[src/rtl/stack_arbiter.sv]
// Round-robin arbiter that shares one external LIFO stack between two requesters.
// Each transaction runs IDLE -> ISSUE -> CAPT -> RESP; an error goes IDLE -> RESP without touching the stack.
module stack_arbiter #(
    parameter int DATA_W = 8,
    parameter int DEPTH  = 8,
    parameter int LVL_W  = 4
) (
    input  logic              clk,
    input  logic              reset,
    input  logic              req0,
    input  logic              req1,
    input  logic              cmd0,
    input  logic              cmd1,
    input  logic [DATA_W-1:0] wdata0,
    input  logic [DATA_W-1:0] wdata1,
    output logic              ack0,
    output logic              ack1,
    output logic              err0,
    output logic              err1,
    output logic [DATA_W-1:0] rdata0,
    output logic [DATA_W-1:0] rdata1,
    output logic              stk_enable,
    output logic              stk_push_pop,
    output logic [DATA_W-1:0] stk_data_in,
    input  logic [DATA_W-1:0] stk_data_out,
    input  logic              stk_empty,
    input  logic              stk_full,
    output logic [LVL_W-1:0]  level,
    output logic              busy
);
    typedef enum logic [1:0] {IDLE, ISSUE, CAPT, RESP} state_t;

    localparam logic [LVL_W-1:0] LVL_MAX = LVL_W'(DEPTH);

    state_t              state_reg, state_next;
    logic                grant_reg, grant_next;
    logic                last_grant_reg, last_grant_next;
    logic                cmd_reg, cmd_next;
    logic                err_reg, err_next;
    logic [DATA_W-1:0]   wdata_reg, wdata_next;
    logic [LVL_W-1:0]    level_reg, level_next;
    logic                sel;
    logic [1:0]          req_vec, cmd_vec;
    logic [DATA_W-1:0]   wdata_vec [2];

    assign req_vec      = {req1, req0};
    assign cmd_vec      = {cmd1, cmd0};
    assign wdata_vec[0] = wdata0;
    assign wdata_vec[1] = wdata1;
    assign level        = level_reg;

    always_comb begin
        state_next      = state_reg;
        grant_next      = grant_reg;
        last_grant_next = last_grant_reg;
        cmd_next        = cmd_reg;
        err_next        = err_reg;
        wdata_next      = wdata_reg;
        level_next      = level_reg;
        sel             = 1'b0;
        case (state_reg)
            IDLE: begin
                if (|req_vec) begin
                    // On a tie the requester that did not win last time goes first.
                    sel             = (req_vec == 2'b11) ? ~last_grant_reg : req_vec[1];
                    grant_next      = sel;
                    last_grant_next = sel;
                    cmd_next        = cmd_vec[sel];
                    wdata_next      = wdata_vec[sel];
                    err_next        = cmd_vec[sel] ? stk_full : stk_empty;
                    state_next      = err_next ? RESP : ISSUE;
                end
            end
            ISSUE: begin
                if (cmd_reg)
                    level_next = (level_reg == LVL_MAX) ? level_reg : level_reg + 1'b1;
                else
                    level_next = (level_reg == '0) ? level_reg : level_reg - 1'b1;
                state_next = CAPT;
            end
            CAPT:    state_next = RESP;
            default: state_next = IDLE;
        endcase
    end

    always_ff @(posedge clk or posedge reset) begin
        if (reset) begin
            state_reg      <= IDLE;
            grant_reg      <= 1'b0;
            last_grant_reg <= 1'b1;
            cmd_reg        <= 1'b0;
            err_reg        <= 1'b0;
            wdata_reg      <= '0;
            level_reg      <= '0;
            stk_enable     <= 1'b0;
            stk_push_pop   <= 1'b0;
            stk_data_in    <= '0;
            busy           <= 1'b0;
        end else begin
            state_reg      <= state_next;
            grant_reg      <= grant_next;
            last_grant_reg <= last_grant_next;
            cmd_reg        <= cmd_next;
            err_reg        <= err_next;
            wdata_reg      <= wdata_next;
            level_reg      <= level_next;
            stk_enable     <= (state_next == ISSUE);
            busy           <= (state_next != IDLE);
            if (state_reg == IDLE && state_next == ISSUE) begin
                stk_push_pop <= cmd_next;
                stk_data_in  <= wdata_next;
            end
        end
    end

    // Per-requester response registers: ack/err live only for the RESP cycle, rdata holds.
    for (genvar gi = 0; gi < 2; gi++) begin : g_req
        localparam logic ME = (gi == 1);
        logic              ack_reg;
        logic              err_out_reg;
        logic [DATA_W-1:0] rdata_reg;
        logic              respond;

        assign respond = (state_next == RESP) && (grant_next == ME);

        always_ff @(posedge clk or posedge reset) begin
            if (reset) begin
                ack_reg     <= 1'b0;
                err_out_reg <= 1'b0;
                rdata_reg   <= '0;
            end else begin
                ack_reg     <= respond;
                err_out_reg <= respond && err_next;
                if (state_reg == IDLE && state_next != IDLE && grant_next == ME)
                    rdata_reg <= '0;
                else if (state_reg == CAPT && grant_reg == ME && !cmd_reg)
                    rdata_reg <= stk_data_out;
            end
        end
    end

    assign ack0   = g_req[0].ack_reg;
    assign ack1   = g_req[1].ack_reg;
    assign err0   = g_req[0].err_out_reg;
    assign err1   = g_req[1].err_out_reg;
    assign rdata0 = g_req[0].rdata_reg;
    assign rdata1 = g_req[1].rdata_reg;
endmodule

[config.mk]
export PLATFORM = ihp-sg13g2
export DESIGN_NAME = stack_arbiter
export DESIGN_NICKNAME = d
export VERILOG_FILES = /design/src/rtl/stack_arbiter.sv
export SDC_FILE = /design/constraint.sdc
export NUM_CORES = 1
export LEC_CHECK = 0
export BUFFER_PORTS_ARGS = -buffer_cell sg13g2_buf_2
export CAP_MARGIN = 30
export CORE_MARGIN = 17
export CORE_UTILIZATION = 50
export DETAILED_ROUTE_END_ITERATION = 10
export PLACE_DENSITY = 0.81
export SLEW_MARGIN = 10
export SYNTH_ARGS = -nofsm -noshare
export SYNTH_HDL_FRONTEND = slang
export SYNTH_SLANG_ARGS = --single-unit
export TNS_END_PERCENT = 10
[constraint.sdc]
create_clock -name clk -period 3 [get_ports clk]
set_input_delay 0.3 -clock clk [delete_from_list [all_inputs] [get_ports clk]]
set_output_delay 0.3 -clock clk [all_outputs]
set_load 0.02 [all_outputs]
==> Word-level counts from Yosys, hierarchy flattened <==
Cells that the tools add are included.
W data, S select, Z words.
{ "word_totals": {"regBits": 49, "latch_bits": 0, "ram_bits": 0, "rom_bits": 0, "inputBits": 32, "out_inout_bits": 35, "elab_cells": 79, "memories": 0} }
{ "op_classes": {"n_addsub": 2, "n_mul": 0, "div_mod_pow": 0, "magnitude_cmp": 2, "n_eq_ne": 8, "shifts": 0, "mux": 25, "bitwise_logic": 4, "reduce_logical": 21} }
{ "op_table": {"columns": ["cell", "n"], "rows": [
  ["$mux W8", 9],
  ["$logic_and A1 B1 Y1", 12],
  ["$mux W4", 3],
  ["$mux W1", 10],
  ["$eq A2 B2 Y1 const B", 3],
  ["$pmux W2 S3", 1],
  ["$reduce_bool A2 Y1", 3],
  ["$add A4 B1 Y4 const B", 1],
  ["$eq A2 B1 Y1 const B", 2],
  ["$eq A4 B4 Y1 const B", 1],
  ["$logic_not A4 Y1", 1],
  ["$mux W2", 2],
  ["$ne A2 B2 Y1 const B", 2],
  ["$sub A4 B1 Y4 const B", 1],
  ["$not A1 Y1", 3],
  ["$reduce_and A3 Y1", 1],
  ["$ge A2 B2 Y1 const B", 1],
  ["$logic_not A2 Y1", 1],
  ["$lt A1 B2 Y1 const B", 1],
  ["$not A1 Y2", 1],
  ["$reduce_and A2 Y1", 1],
  ["$reduce_or A2 Y1", 1],
  ["$logic_not A1 Y1", 1]
]} }

==> Depth between registers and ports, before layout <==
Gate-level depths: netlist of the first run.
{ "depth": {"depth_word": 12, "ltp_mapped": 7, "mapped_depth_nobuf": 4} }

==> Worst setup path before layout of the first run <==
OpenSTA, ideal clock, no wires.
{ "synth_timing": {"kind": "input -> register", "start": "input req1", "end": "register stk_enable", "setup_ns": 0.116, "arrival_ns": 0.965, "required_time_ns": 2.884, "setup_slack_ns": 1.919, "path_stages": 7, "path_buffers": 3, "cell_sequence": "buf_8 > and2_1 > a21oi_1 > a221oi_1 > buf_4 > buf_16 > and2_1"} }
{ "synth_via": {"elab_chain_cells": 9, "elab_cells_between_ends": 10, "classes_between": "eq/ne (2); mux (7); reduce/logical (1)"} }
{ "synth_lines": {"columns": ["element", "line", "rtl"], "rows": [
  ["start: declaration", "11", "input logic req1,"],
  ["$eq A2 B2 Y1", "65", "sel = (req_vec == 2'b11) ? ~last_grant_reg : req_vec[1];"],
  ["$mux W1", "65", null],
  ["$mux W1 (not written as such) (2 in a row)", "70", "err_next = cmd_vec[sel] ? stk_full : stk_empty;"],
  ["$mux W1", "70", null],
  ["$mux W2", "71", "state_next = err_next ? RESP : ISSUE;"],
  ["$mux W2 *", "63", "if (|req_vec) begin"],
  ["$pmux W2 S3 *", "61", "case (state_reg)"],
  ["$eq A2 B1 Y1 *", "107", "stk_enable <= (state_next == ISSUE);"],
  ["end signal: assignment", "107", null],
  ["end: declaration", "22", "output logic stk_enable,"]
]} }
Every way passes the cells marked *; elsewhere a longest branch is shown, timed or not. The select of a mux whose other input is x is not followed.
A chain may end at the register's enable or synchronous reset.

==> Worst setup path in the final report of the first run <==
{ "layout_timing": {"start": "register last_grant_reg", "end": "register stk_data_in[0]"} }
{ "layout_via": {"elab_chain_cells": 10, "elab_cells_between_ends": 16, "classes_between": "eq/ne (1); mux (12); bitwise (2); reduce/logical (1)"} }
{ "layout_lines": {"columns": ["element", "line", "rtl"], "rows": [
  ["start: declaration", "37", "logic last_grant_reg, last_grant_next;"],
  ["start signal: assignment", "102", "last_grant_reg <= last_grant_next;"],
  ["$not A1 Y1 *", "65", null],
  ["$mux W1 *", "65", null],
  ["$mux W1 (not written as such) (2 in a row)", "70", null],
  ["$mux W1", "70", null],
  ["$mux W2", "71", null],
  ["$mux W2", "63", null],
  ["$pmux W2 S3", "61", null],
  ["$eq A2 B1 Y1", "109", "if (state_reg == IDLE && state_next == ISSUE) begin"],
  ["$logic_and A1 B1 Y1", "109", null],
  ["end signal: assignment", "111", "stk_data_in <= wdata_next;"],
  ["end: declaration", "24", "output logic [DATA_W-1:0] stk_data_in,"]
]} }
Marks and branches as above.

==> results.md, run 1 <==
- Core area: 0.00772 sq mm
- Main flop type after synthesis: dfrbpq_1
- Worst Hold Launch: stk_data_out[5]
- Unrepaired setup endpoints after global routing: no
- RePlAce Congestion: 0.489
- N_taps: 0
- Fmax: 685 MHz
- Diode count: 0
- Switching part of the total power: 30.9%
- DRC viols: 0
- Crit. Startpoint: last_grant_reg
- WL Metal2: 4230 um
- Worst setup EP type: register
- Cell depth of the worst flop-to-flop path: 5
- Count of state elements after synthesis: between 40 and 50
- Logic pwr share: 33.5%
- # port buffers: 66
- Largest cells by area after synthesis: dfrbpq_1 (50%), o21ai_1 (10%), a221oi_1 (6.2%)
- Total number of vias: about 2000
- Worst Path Arrival: 1550 ps
- HP Class: in -> reg
- Placed cell areas: 0.00453 sq mm
- Worst skew pair latency: 230 ps
- Number of library cell types mapped by synthesis: 29
- CTS Hold Bufs: 0
- Most common cell in the netlist: o21ai_1
- Clock sinks: 41
- Final Net Count: 359
- Setup violators final: 0
- Setup CP Type: reg -> reg
- Drt first-iter violations: 139
- CTS tree: built
- Yosys synthesis warning count: 1
- Global Route Usage Sum: 7.48%
- CP required: between 3000 and 4000 ps
- DIE AREA: ~0.015 sq mm
- Vias in the first global route: 2146
- Slew HR: 80.1%
- Clk pwr share: between 10% and 20%
- Global route total overflow: 0
- WL per Instance: 24.4 um
- Via density: ~6.1
- Layout area overhead: 17.3%
- Post-CTS Setup Inserts: 0
- Most frequent cells after synthesis: o21ai_1 (45), dfrbpq_1 (41), inv_1 (21)
- Sw Pwr: 0.632 mW
- Longest Clk Path Bufs: 2
- Hold path depth: 3
- Mapped Area: approximately 0.004 sq mm
- Seq/Total Area, Yosys: roughly half
- Flop2flop setup slack: around 1500 ps
- Mapped Nets: 276
- P_int: ~1.4 mW
- CTS Buf Count: 9
- DR WL Metal3: 3480 um
- HPWL Detailed: 6380 um
- Post-synth top area share: ~50%
- Status: completed
- Sum Neg Setup Slack: 0 ps
- Area leader, netlist: dfrbpq_1
- H-tree lvl count: 3
- Maximum VDD drop: 4640 uV
- Antenna Nets Post-Route: 0
- Clk_skew: 7.24 ps
- Max-fanout violation count: 0
- Leakage: about 210 nW
- Antenna violations before repair: 0
- Initial Utilization: 51.9%
- Minimum clock period: between 1000 and 1500 ps
- Number of gates resized after CTS: 0
- Reg2reg start: last_grant_reg
- Placement Rows: 23
- Initial DRT Pass Iterations: 4
- Root Buffer: buf_4
- Power Dens Cells: 435 mW/mm^2
- Clock-pin slew on the worst setup and hold paths: 50 ps
- Largest net degree at the start of global routing: 9
- Period utilization: about 50%
- Syn Area/Cell: 16.4 sq um
- WL final: 8090 um
- Max-Cap Viols: 0
- Final hold viol count: 0
- DR WL Metal4: ~370 um
- Slew Viols, Final: 0
- Die W: 124 um
- Fin area: 0.00470 sq mm
- Num ports: 67
- Fraction of layout instances using a drive strength above 1: 25.0%
- Type of origin of the critical path: register
- Die height: 124 um
- CP max FO: 8
- Gate Count Post-Synth: around 240
- First-pass GRT wire length: about 13000 um
- Worst slew pin tran: 500 ps
- Sequential Power Share: 54.4%
-- cell families (layout without fill, tap and decap cells) --
group	Yosys count	in the layout	share of synthesized area (%)
xor gates and xnor gates	1	1	0.362
buffers and inverters	38	126	8.83
DFF	41	41	50.1
AOI/OAI and AO/OA	86	86	22.5
and+or+nand+nor	78	78	18.2
-- stage by stage --
stage / setup slack (ps) / power [mW] / hold WS, ps / instances / utilization (%)
after floorplan: 1780 / 1.60 / 281 / 244 / -
after global placement: 1480 / 1.78 / 276 / 316 / 58.7
after detailed placement: 1430 / 1.81 / 279 / 316 / 58.7
after CTS: 1570 / 2.05 / 246 / 332 / 60.9
after global routing: 1430 / 2.17 / 241 / 332 / 60.9
final: 1540 / 2.04 / 253 / 332 / 60.9
-- metal layers --
layer | GRT usage, % | vias to the layer above | part of all wire (%)
Metal5 | 0 | - | 0
Metal4 | 0 | 0 | 4.6
Metal3 | 11.4 | 71 | 43
Metal2 | 19.6 | 908 | 52
Metal1 | - | 1058 | -
-- area by class of cell --
class | count | area, sq um
repair buffers | 89 | 766
fillers | 428 | 3020
multi-input cells | 165 | 1640
clock inverters | 7 | 38.1
inverters | 21 | 114
flip-flops and latches | 41 | 2010
clock buffers | 9 | 131
-- layout by cell type (no fill, tap or decap), types with 2 or more instances in the layout --
master and n:
nor2_1 7, buf_4 9, buf_1 23, and3_1 3
dfrbpq_1 41, and2_1 3, nand2b_1 11, nand3_1 10
nor3_1 6, a21o_1 6, a221oi_1 17, nand2_2 2
nor2_2 2, nand2b_2 2, inv_1 28, nor2b_1 12
buf_2 66, nand3b_1 3, o21ai_1 45, a21oi_1 17
nand2_1 13
-- critical path, stage by stage, from the launching register on --
cell and delay (ps):
dfrbpq_1 200, nand2b_2 170, a21o_1 150, a221oi_1 430, buf_1 270, a221oi_1 120
-- worst paths after layout --
path,end
worst min-delay path,rdata0[5]
min in group asynchronous,stk_data_in[2]
worst max register to register,stk_data_in[0]
worst min register to register,rdata1[7]
max in group asynchronous,busy
worst max-delay path,stk_data_in[0]
-- power groups by stage --
stage / combinational (mW) / sequential (mW) / clock, mW
final: 0.685 / 1.11 / 0.248
after floorplan: 0.405 / 1.19 / 0
after global routing: 0.761 / 1.13 / 0.274
after global placement: 0.666 / 1.12 / 0
after CTS: 0.685 / 1.11 / 0.253
after detailed placement: 0.685 / 1.12 / 0
Power figures use the tool's default switching activity.
==> run 2, diff against run 1 <==
--- a/config.mk
+++ b/config.mk
@@ -8,9 +8,9 @@
 export BUFFER_PORTS_ARGS = -buffer_cell sg13g2_buf_2
 export CAP_MARGIN = 30
 export CORE_MARGIN = 17
-export CORE_UTILIZATION = 50
+export CORE_UTILIZATION = 47
 export DETAILED_ROUTE_END_ITERATION = 10
-export PLACE_DENSITY = 0.81
+export PLACE_DENSITY = 0.8
 export SLEW_MARGIN = 10
 export SYNTH_ARGS = -nofsm -noshare
 export SYNTH_HDL_FRONTEND = slang
==> constraint.sdc (replaced) <==
create_clock -name clk -period 1.2 [get_ports clk]
set_input_delay 0.12 -clock clk [delete_from_list [all_inputs] [get_ports clk]]
set_output_delay 0.12 -clock clk [all_outputs]
set_load 0.02 [all_outputs]
==> run 2 against run 1 <==
First-iteration DRC count is 42% lower. Die area up 4.6%. Sequential power grew to 2.5 times the previous value. Clock power grew 150%. Worst setup slack lost 1500 ps. Flip-flop and latch count unchanged. Count of clock-buffer cells in the layout unchanged. Final area rose by 1.2%. Clock skew up 0.83 ps.
==> results.md, run 2 (same netlist as run 1, synthesis figures left out) <==
- Slew HR: 89.6% (+9.5 points)
- Fmax: 876 MHz (+28%)
- HP Class: in -> reg
- Final hold viol count: 0 (unchanged)
- Global route total overflow: 0 (unchanged)
- Sum Neg Setup Slack: 0 ps (unchanged)
- Worst skew pair latency: 230 ps (about the same)
- Fin area: 0.00476 sq mm (+1.2%)
- Non-filler cells, final: 336 (+1.2%)
- Status: completed
- Final Net Count: 363 (+1.1%)
- WL final: 8190 um (+1.3%)
- Initial DRT Pass Iterations: 4 (unchanged)
- Minimum clock period: 1140 ps (-319 ps)
- CP required: 1310 ps (-1770 ps)
- Max-fanout violation count: 0 (unchanged)
- DIE AREA: 0.0160 sq mm (+4.6%)
- Total number of vias: 2001 (-1.8%)
- Most used routing layer: Metal2
- Layout area overhead: 18.8%
- H-tree lvl count: 3 (unchanged)
- Drt first-iter violations: 81 (-42%)
- Maximum VDD drop: 18300 uV (+290%)
- Fraction of layout instances using a drive strength above 1: 26.2% (+1.2 points)
- Placed cell areas: 0.00459 sq mm (+1.2%)
- Type of origin of the critical path: register
- Placement Rows: 23 (unchanged)
- Global Route Usage Sum: 7.27% (-0.21 points)
- RePlAce Congestion: 0.516 (+5.4%)
- Global Route Metal4 Usage: 0% (unchanged)
- Worst setup EP type: register
- CTS tree: built
- Die W: 126 um (+2.3%)
- Vias in the first global route: 2008 (-6.4%)
- Period utilization: 95.1% (+46 points)
- CP max FO: 7 (-1)
- Final Util: 59.7% (-1.2 points)
- Num ports: 67 (unchanged)
- Most frequent cells in the layout: buf_2 (69), o21ai_1 (45), dfrbpq_1 (41)
- Antenna violations before repair: 0 (unchanged)
- Setup violators final: 0 (unchanged)
- Clk_skew: 8.06 ps (+0.825 ps)
- First-pass GRT wire length: 12800 um (-2.7%)
- Slew Viols, Final: 0 (unchanged)
- Max-Cap Viols: 0 (unchanged)
- Core area: 0.00797 sq mm (+3.2%)
- Initial Utilization: 50.3% (-1.6 points)
- Pwr Total: 5.15 mW (+150%)
- Setup CP Type: reg -> reg
- Root Buffer: buf_4
- N_taps: 0 (unchanged)
- WL per Instance: 24.4 um (about the same)
- HPWL Detailed: 6490 um (+1.8%)
- Commonest non-fill, non-tap cell in the layout: buf_2
- Clock-pin slew on the worst setup and hold paths: 50 ps (about the same)
- Fillers: 440 (+2.8%)
- Leakage: 225 nW (+6.4%)
- DRC viols: 0 (unchanged)
- Largest net degree at the start of global routing: 9 (unchanged)
- Via density: 5.96 (-2.9%)
- Unrepaired setup endpoints after global routing: no
- Antenna Nets Post-Route: 0 (unchanged)
- Die height: 126 um (+2.3%)
- Worst slew pin tran: 261 ps (-239 ps)
- Clock sinks: 41 (unchanged)
- CTS Buf Count: 9 (unchanged)
- GR Layer Usage Metal3: 10.9% (-0.51 points)
- Placed cells: 320 (+1.3%)
- Power Dens Cells: 1080 mW/mm^2 (+150%)
- Metal2 Use GR: 19.2% (-0.38 points)
- # port buffers: 66 (unchanged)
- Longest Clk Path Bufs: 2 (unchanged)
- Diode count: 0 (unchanged)
- Worst Path Arrival: 1250 ps (-300 ps)
## run 2: cell types whose count changed in the layout (fill, tap and decap cells not counted), sizes merged
cell | previous run | this run
buf | 98 | 102
## run 2: area by class of cell
type / instances / area [sq um] / share of cell area (%)
Timing Repair Buffer: 93 / 824 / 17.3
Sequential cell: 41 / 2010 / 42.2
Clock buffer: 9 / 131 / 2.74
Multi-Input combinational cell: 165 / 1640 / 34.5
Inverter: 21 / 114 / 2.40
Clock inverter: 7 / 38.1 / 0.801
## run 2: what timing repair did
| item | in CTS | in global routing |
|---|---|---|
| hold buffers | 0 | 0 |
| setup buffers | 0 | 0 |
| setup endpoints to repair | 0 | 7 |
| resized for setup | 0 | 2 |
## run 2: worst paths after layout
kind	start	end	slack, ps	cells after the start
min	stk_data_out[1]	rdata0[1]	70	3
min in group asynchronous	reset	stk_data_in[3]	260	2
max reg2reg	last_grant_reg	stk_enable	60	5
max in group asynchronous	reset	rdata1[3]	640	3
min reg2reg	rdata1[5]	rdata1[5]	290	2
max	last_grant_reg	stk_enable	60	5
## run 2: critical path, stage by stage (launching register included)
cell      delay (ps)
dfrbpq_1         200
nand2b_2         170
a21o_1           150
a221oi_1         220
buf_2            180
and2_1           100
## run 2: routing by layer
layer | routed length [um] | up-vias | part of all wire, %
Metal4 | 181 | 0 | 2.2
Metal1 | - | 1067 | -
Metal2 | 4640 | 894 | 57
Metal5 | 0 | - | 0
Metal3 | 3370 | 40 | 41
## run 2: power breakdown
group          internal, mW  switching [mW]
sequential             2.56           0.231
clock                 0.293           0.321
combinational         0.709            1.04
total                  3.57            1.59
## run 2: metrics by stage
step	setup WS, ps	hold WS (ps)
finish	58.9	66.1
global route	2.78	46.8
CTS	47.2	56.8
detailed placement	62.2	280
global placement	126	276
floorplan	158	226
==> run 3, diff against run 2 <==
--- a/config.mk
+++ b/config.mk
@@ -10,6 +10,7 @@
 export CORE_MARGIN = 17
 export CORE_UTILIZATION = 47
 export DETAILED_ROUTE_END_ITERATION = 10
+export GPL_TIMING_DRIVEN = 0
 export PLACE_DENSITY = 0.8
 export SLEW_MARGIN = 10
 export SYNTH_ARGS = -nofsm -noshare
==> run 3 against run 2 <==
Critical path depth is the same. Sequential power is essentially flat. Routed wire length grew 12%. Total power grew 5.2%. Clock skew shrank 3.1 ps. Count of clock-buffer cells in the layout is the same. Global-route usage grew 0.93 points. Flip-flop and latch count is the same. Largest cell class unchanged. Critical endpoint is now last_grant_reg. Largest power group unchanged. Final cell count grew 6.5%.
==> results.md, run 3 (same netlist as run 1, synthesis figures left out) <==
- Diode count: 0 (unchanged)
- Logic pwr share: 37.6% (+3.8 points)
- Global route total overflow: 0 (unchanged)
- Worst path most repeated cell: buf_1
- Setup CP Type: reg -> reg
- Flop2flop setup slack: 70 ps (about the same)
- Commonest non-fill, non-tap cell in the layout: buf_2
- Power Dens Cells: 1070 mW/mm^2 (-1.5%)
- Global Route Usage Sum: 8.21% (+0.93 points)
- # port buffers: 65 (-1.5%)
- Layout area overhead: 26.9%
- DIE AREA: 0.0160 sq mm (unchanged)
- Max-fanout violation count: 0 (unchanged)
- Period utilization: 94.5% (-0.59 points)
- Status: completed
- Sequential Power Share: 51.3% (-2.9 points)
- CTS Hold Bufs: 0 (unchanged)
- Via density: 6.02 (+1.1%)
- H-tree lvl count: 3 (unchanged)
- Buf/Inv on CP: 2 (+1)
- Non-filler cells, final: 358 (+6.5%)
- CTS Buf Count: 9 (unchanged)
- Worst setup EP type: register
- Reg2reg start: state_reg[1]
- P_int: 3.74 mW (+4.9%)
- Slew HR: 89.2% (-0.36 points)
- Switching part of the total power: 31.0% (+0.25 points)
- Hold Path Sink: rdata0[1]
- Clk pwr share: 11.1% (-0.8 points)
- Dpl ws: -282 ps (-344 ps)
- Setup violators final: 0 (unchanged)
- Die height: 126 um (unchanged)
- CP max FO: 8 (+1)
- Delay-heaviest family, CP: buffers and inverters
- Num ports: 67 (unchanged)
- Antenna violations before repair: 0 (unchanged)
- First-pass GRT wire length: 14400 um (+13%)
- WL final: 9210 um (+12%)
- HP Class: in -> reg
- Placement Rows: 23 (unchanged)
- Initial Utilization: 50.3% (unchanged)
- Clk_skew: 4.95 ps (-3.11 ps)
- DRC viols: 0 (unchanged)
- Root Buffer: buf_4
- Cell depth of the worst flop-to-flop path: 5 (unchanged)
- CP required: 1310 ps (about the same)
- Longest Clk Path Bufs: 2 (unchanged)
- Minimum clock period: 1130 ps (-7.12 ps)
- Worst slew pin tran: 270 ps (+8.90 ps)
- Sw Pwr: 1.68 mW (+6.1%)
- CTS tree: built
- Worst skew pair latency: 230 ps (about the same)
- Type of origin of the critical path: register
- Fillers: 438 (-0.45%)
- Worst Hold Launch: stk_data_out[1]
- Hold path depth: 3 (unchanged)
- Critical Path Slowest Stage Cell: dfrbpq_1
- CP cell instances: nor2_2, and3_1, buf_1, buf_1, a21o_1
- HPWL Detailed: 7090 um (+9.2%)
- Total number of vias: 2156 (+7.7%)
- Leakage: 207 nW (-7.9%)
- Critical Path Stages: 5 (unchanged)
- Fmax: 882 MHz (+0.63%)
- Drt first-iter violations: 122 (+51%)
- Clock sinks: 41 (unchanged)
- WL per Instance: 25.7 um (+5.5%)
- Most frequent cells in the layout: buf_2 (75), o21ai_1 (45), dfrbpq_1 (40)
- Crit. Startpoint: state_reg[1]
- Max-Cap Viols: 0 (unchanged)
- Worst Path Arrival: 1240 ps (about the same)
- Worst reg2reg endpoint: last_grant_reg
- Largest net degree at the start of global routing: 9 (unchanged)
- Fraction of layout instances using a drive strength above 1: 29.9% (+3.7 points)
- Final hold viol count: 0 (unchanged)
- RePlAce Congestion: 0.511 (-0.87%)
- Vias in the first global route: 2174 (+8.3%)
- Maximum VDD drop: 9240 uV (-50%)
- Worst path max stage delay: 230 ps (about the same)
- Slew Viols, Final: 0 (unchanged)
- Die W: 126 um (unchanged)
- Final Net Count: 385 (+6.1%)
- Placed cells: 330 (+3.1%)
- Antenna Nets Post-Route: 0 (unchanged)
- Initial DRT Pass Iterations: 4 (unchanged)
- N_taps: 0 (unchanged)
- Final worst setup slack: 66.0 ps (+7.12 ps)
- Clock-pin slew on the worst setup and hold paths: 50 ps (about the same)
- Core area: 0.00797 sq mm (unchanged)
## run 3: cell types whose count changed in the layout (fill, tap and decap cells not counted), moves of 2 or more
cell and change:
buf_1 +9, buf_8 +5, nor2b_1 -2, nor2b_2 +2, buf_2 +6
## run 3: layout make-up
class | count | area [sq um] | area share, %
Sequential cell | 41 | 2010 | 39.5
Buffer | 15 | 225 | 4.43
Multi-Input combinational cell | 165 | 1670 | 32.8
Timing Repair Buffer | 100 | 896 | 17.6
Clock buffer | 9 | 131 | 2.57
Inverter | 21 | 114 | 2.25
Clock inverter | 7 | 38.1 | 0.749
## run 3: repair_timing
| action | CTS | global route |
|---|---|---|
| pin swaps | 1 | 5 |
| endpoints found under the setup margin | 25 | 27 |
| setup buffers | 5 | 9 |
| gates cloned | 0 | 0 |
| gates resized for setup | 10 | 11 |
## run 3: stage by stage
stage               util (%)  hold WS, ps  setup TNS, ps  total power, mW  instance area (sq um)
floorplan                  -          226              0             3.99                   4010
global placement        57.7          276          -7830             4.56                   4600
detailed placement      59.6          281          -4210             4.70                   4750
CTS                     62.6         60.2              0             5.35                   4990
global route            63.8         51.2          -25.6             5.74                   5080
finish                  63.8         70.2              0             5.42                   5080
## run 3: worst max-delay path by stage
stage	to	slack (ps)
6_report	last_grant_reg	70
5_1_grt	stk_data_in[7]	-10
4_1_cts	stk_data_in[7]	3
3_5_place_dp	stk_data_in[0]	-280
3_3_place_gp	level[2]	-200
2_1_floorplan	ack0	160
## run 3: worst min-delay path, cell delays in order
cell	delay [ps]
buf_2	60
nand2_1	30
a21oi_1	50
## run 3: power by group through the flow
| stage | Combinational [mW] | Clock (mW) | Sequential [mW] |
|---|---|---|---|
| after floorplan | 1.01 | 0 | 2.98 |
| after global placement | 1.78 | 0 | 2.78 |
| after detailed placement | 1.90 | 0 | 2.80 |
| after CTS | 1.95 | 0.620 | 2.77 |
| after global routing | 2.24 | 0.681 | 2.83 |
| final | 2.04 | 0.604 | 2.78 |
## run 3: per-layer routing
metal   wire [um]  track usage [%]  up-vias
Metal2       5320             22.5      985
Metal1          -                -     1111
Metal5          0                0        -
Metal3       3660             11.6       60
Metal4        234                0        0
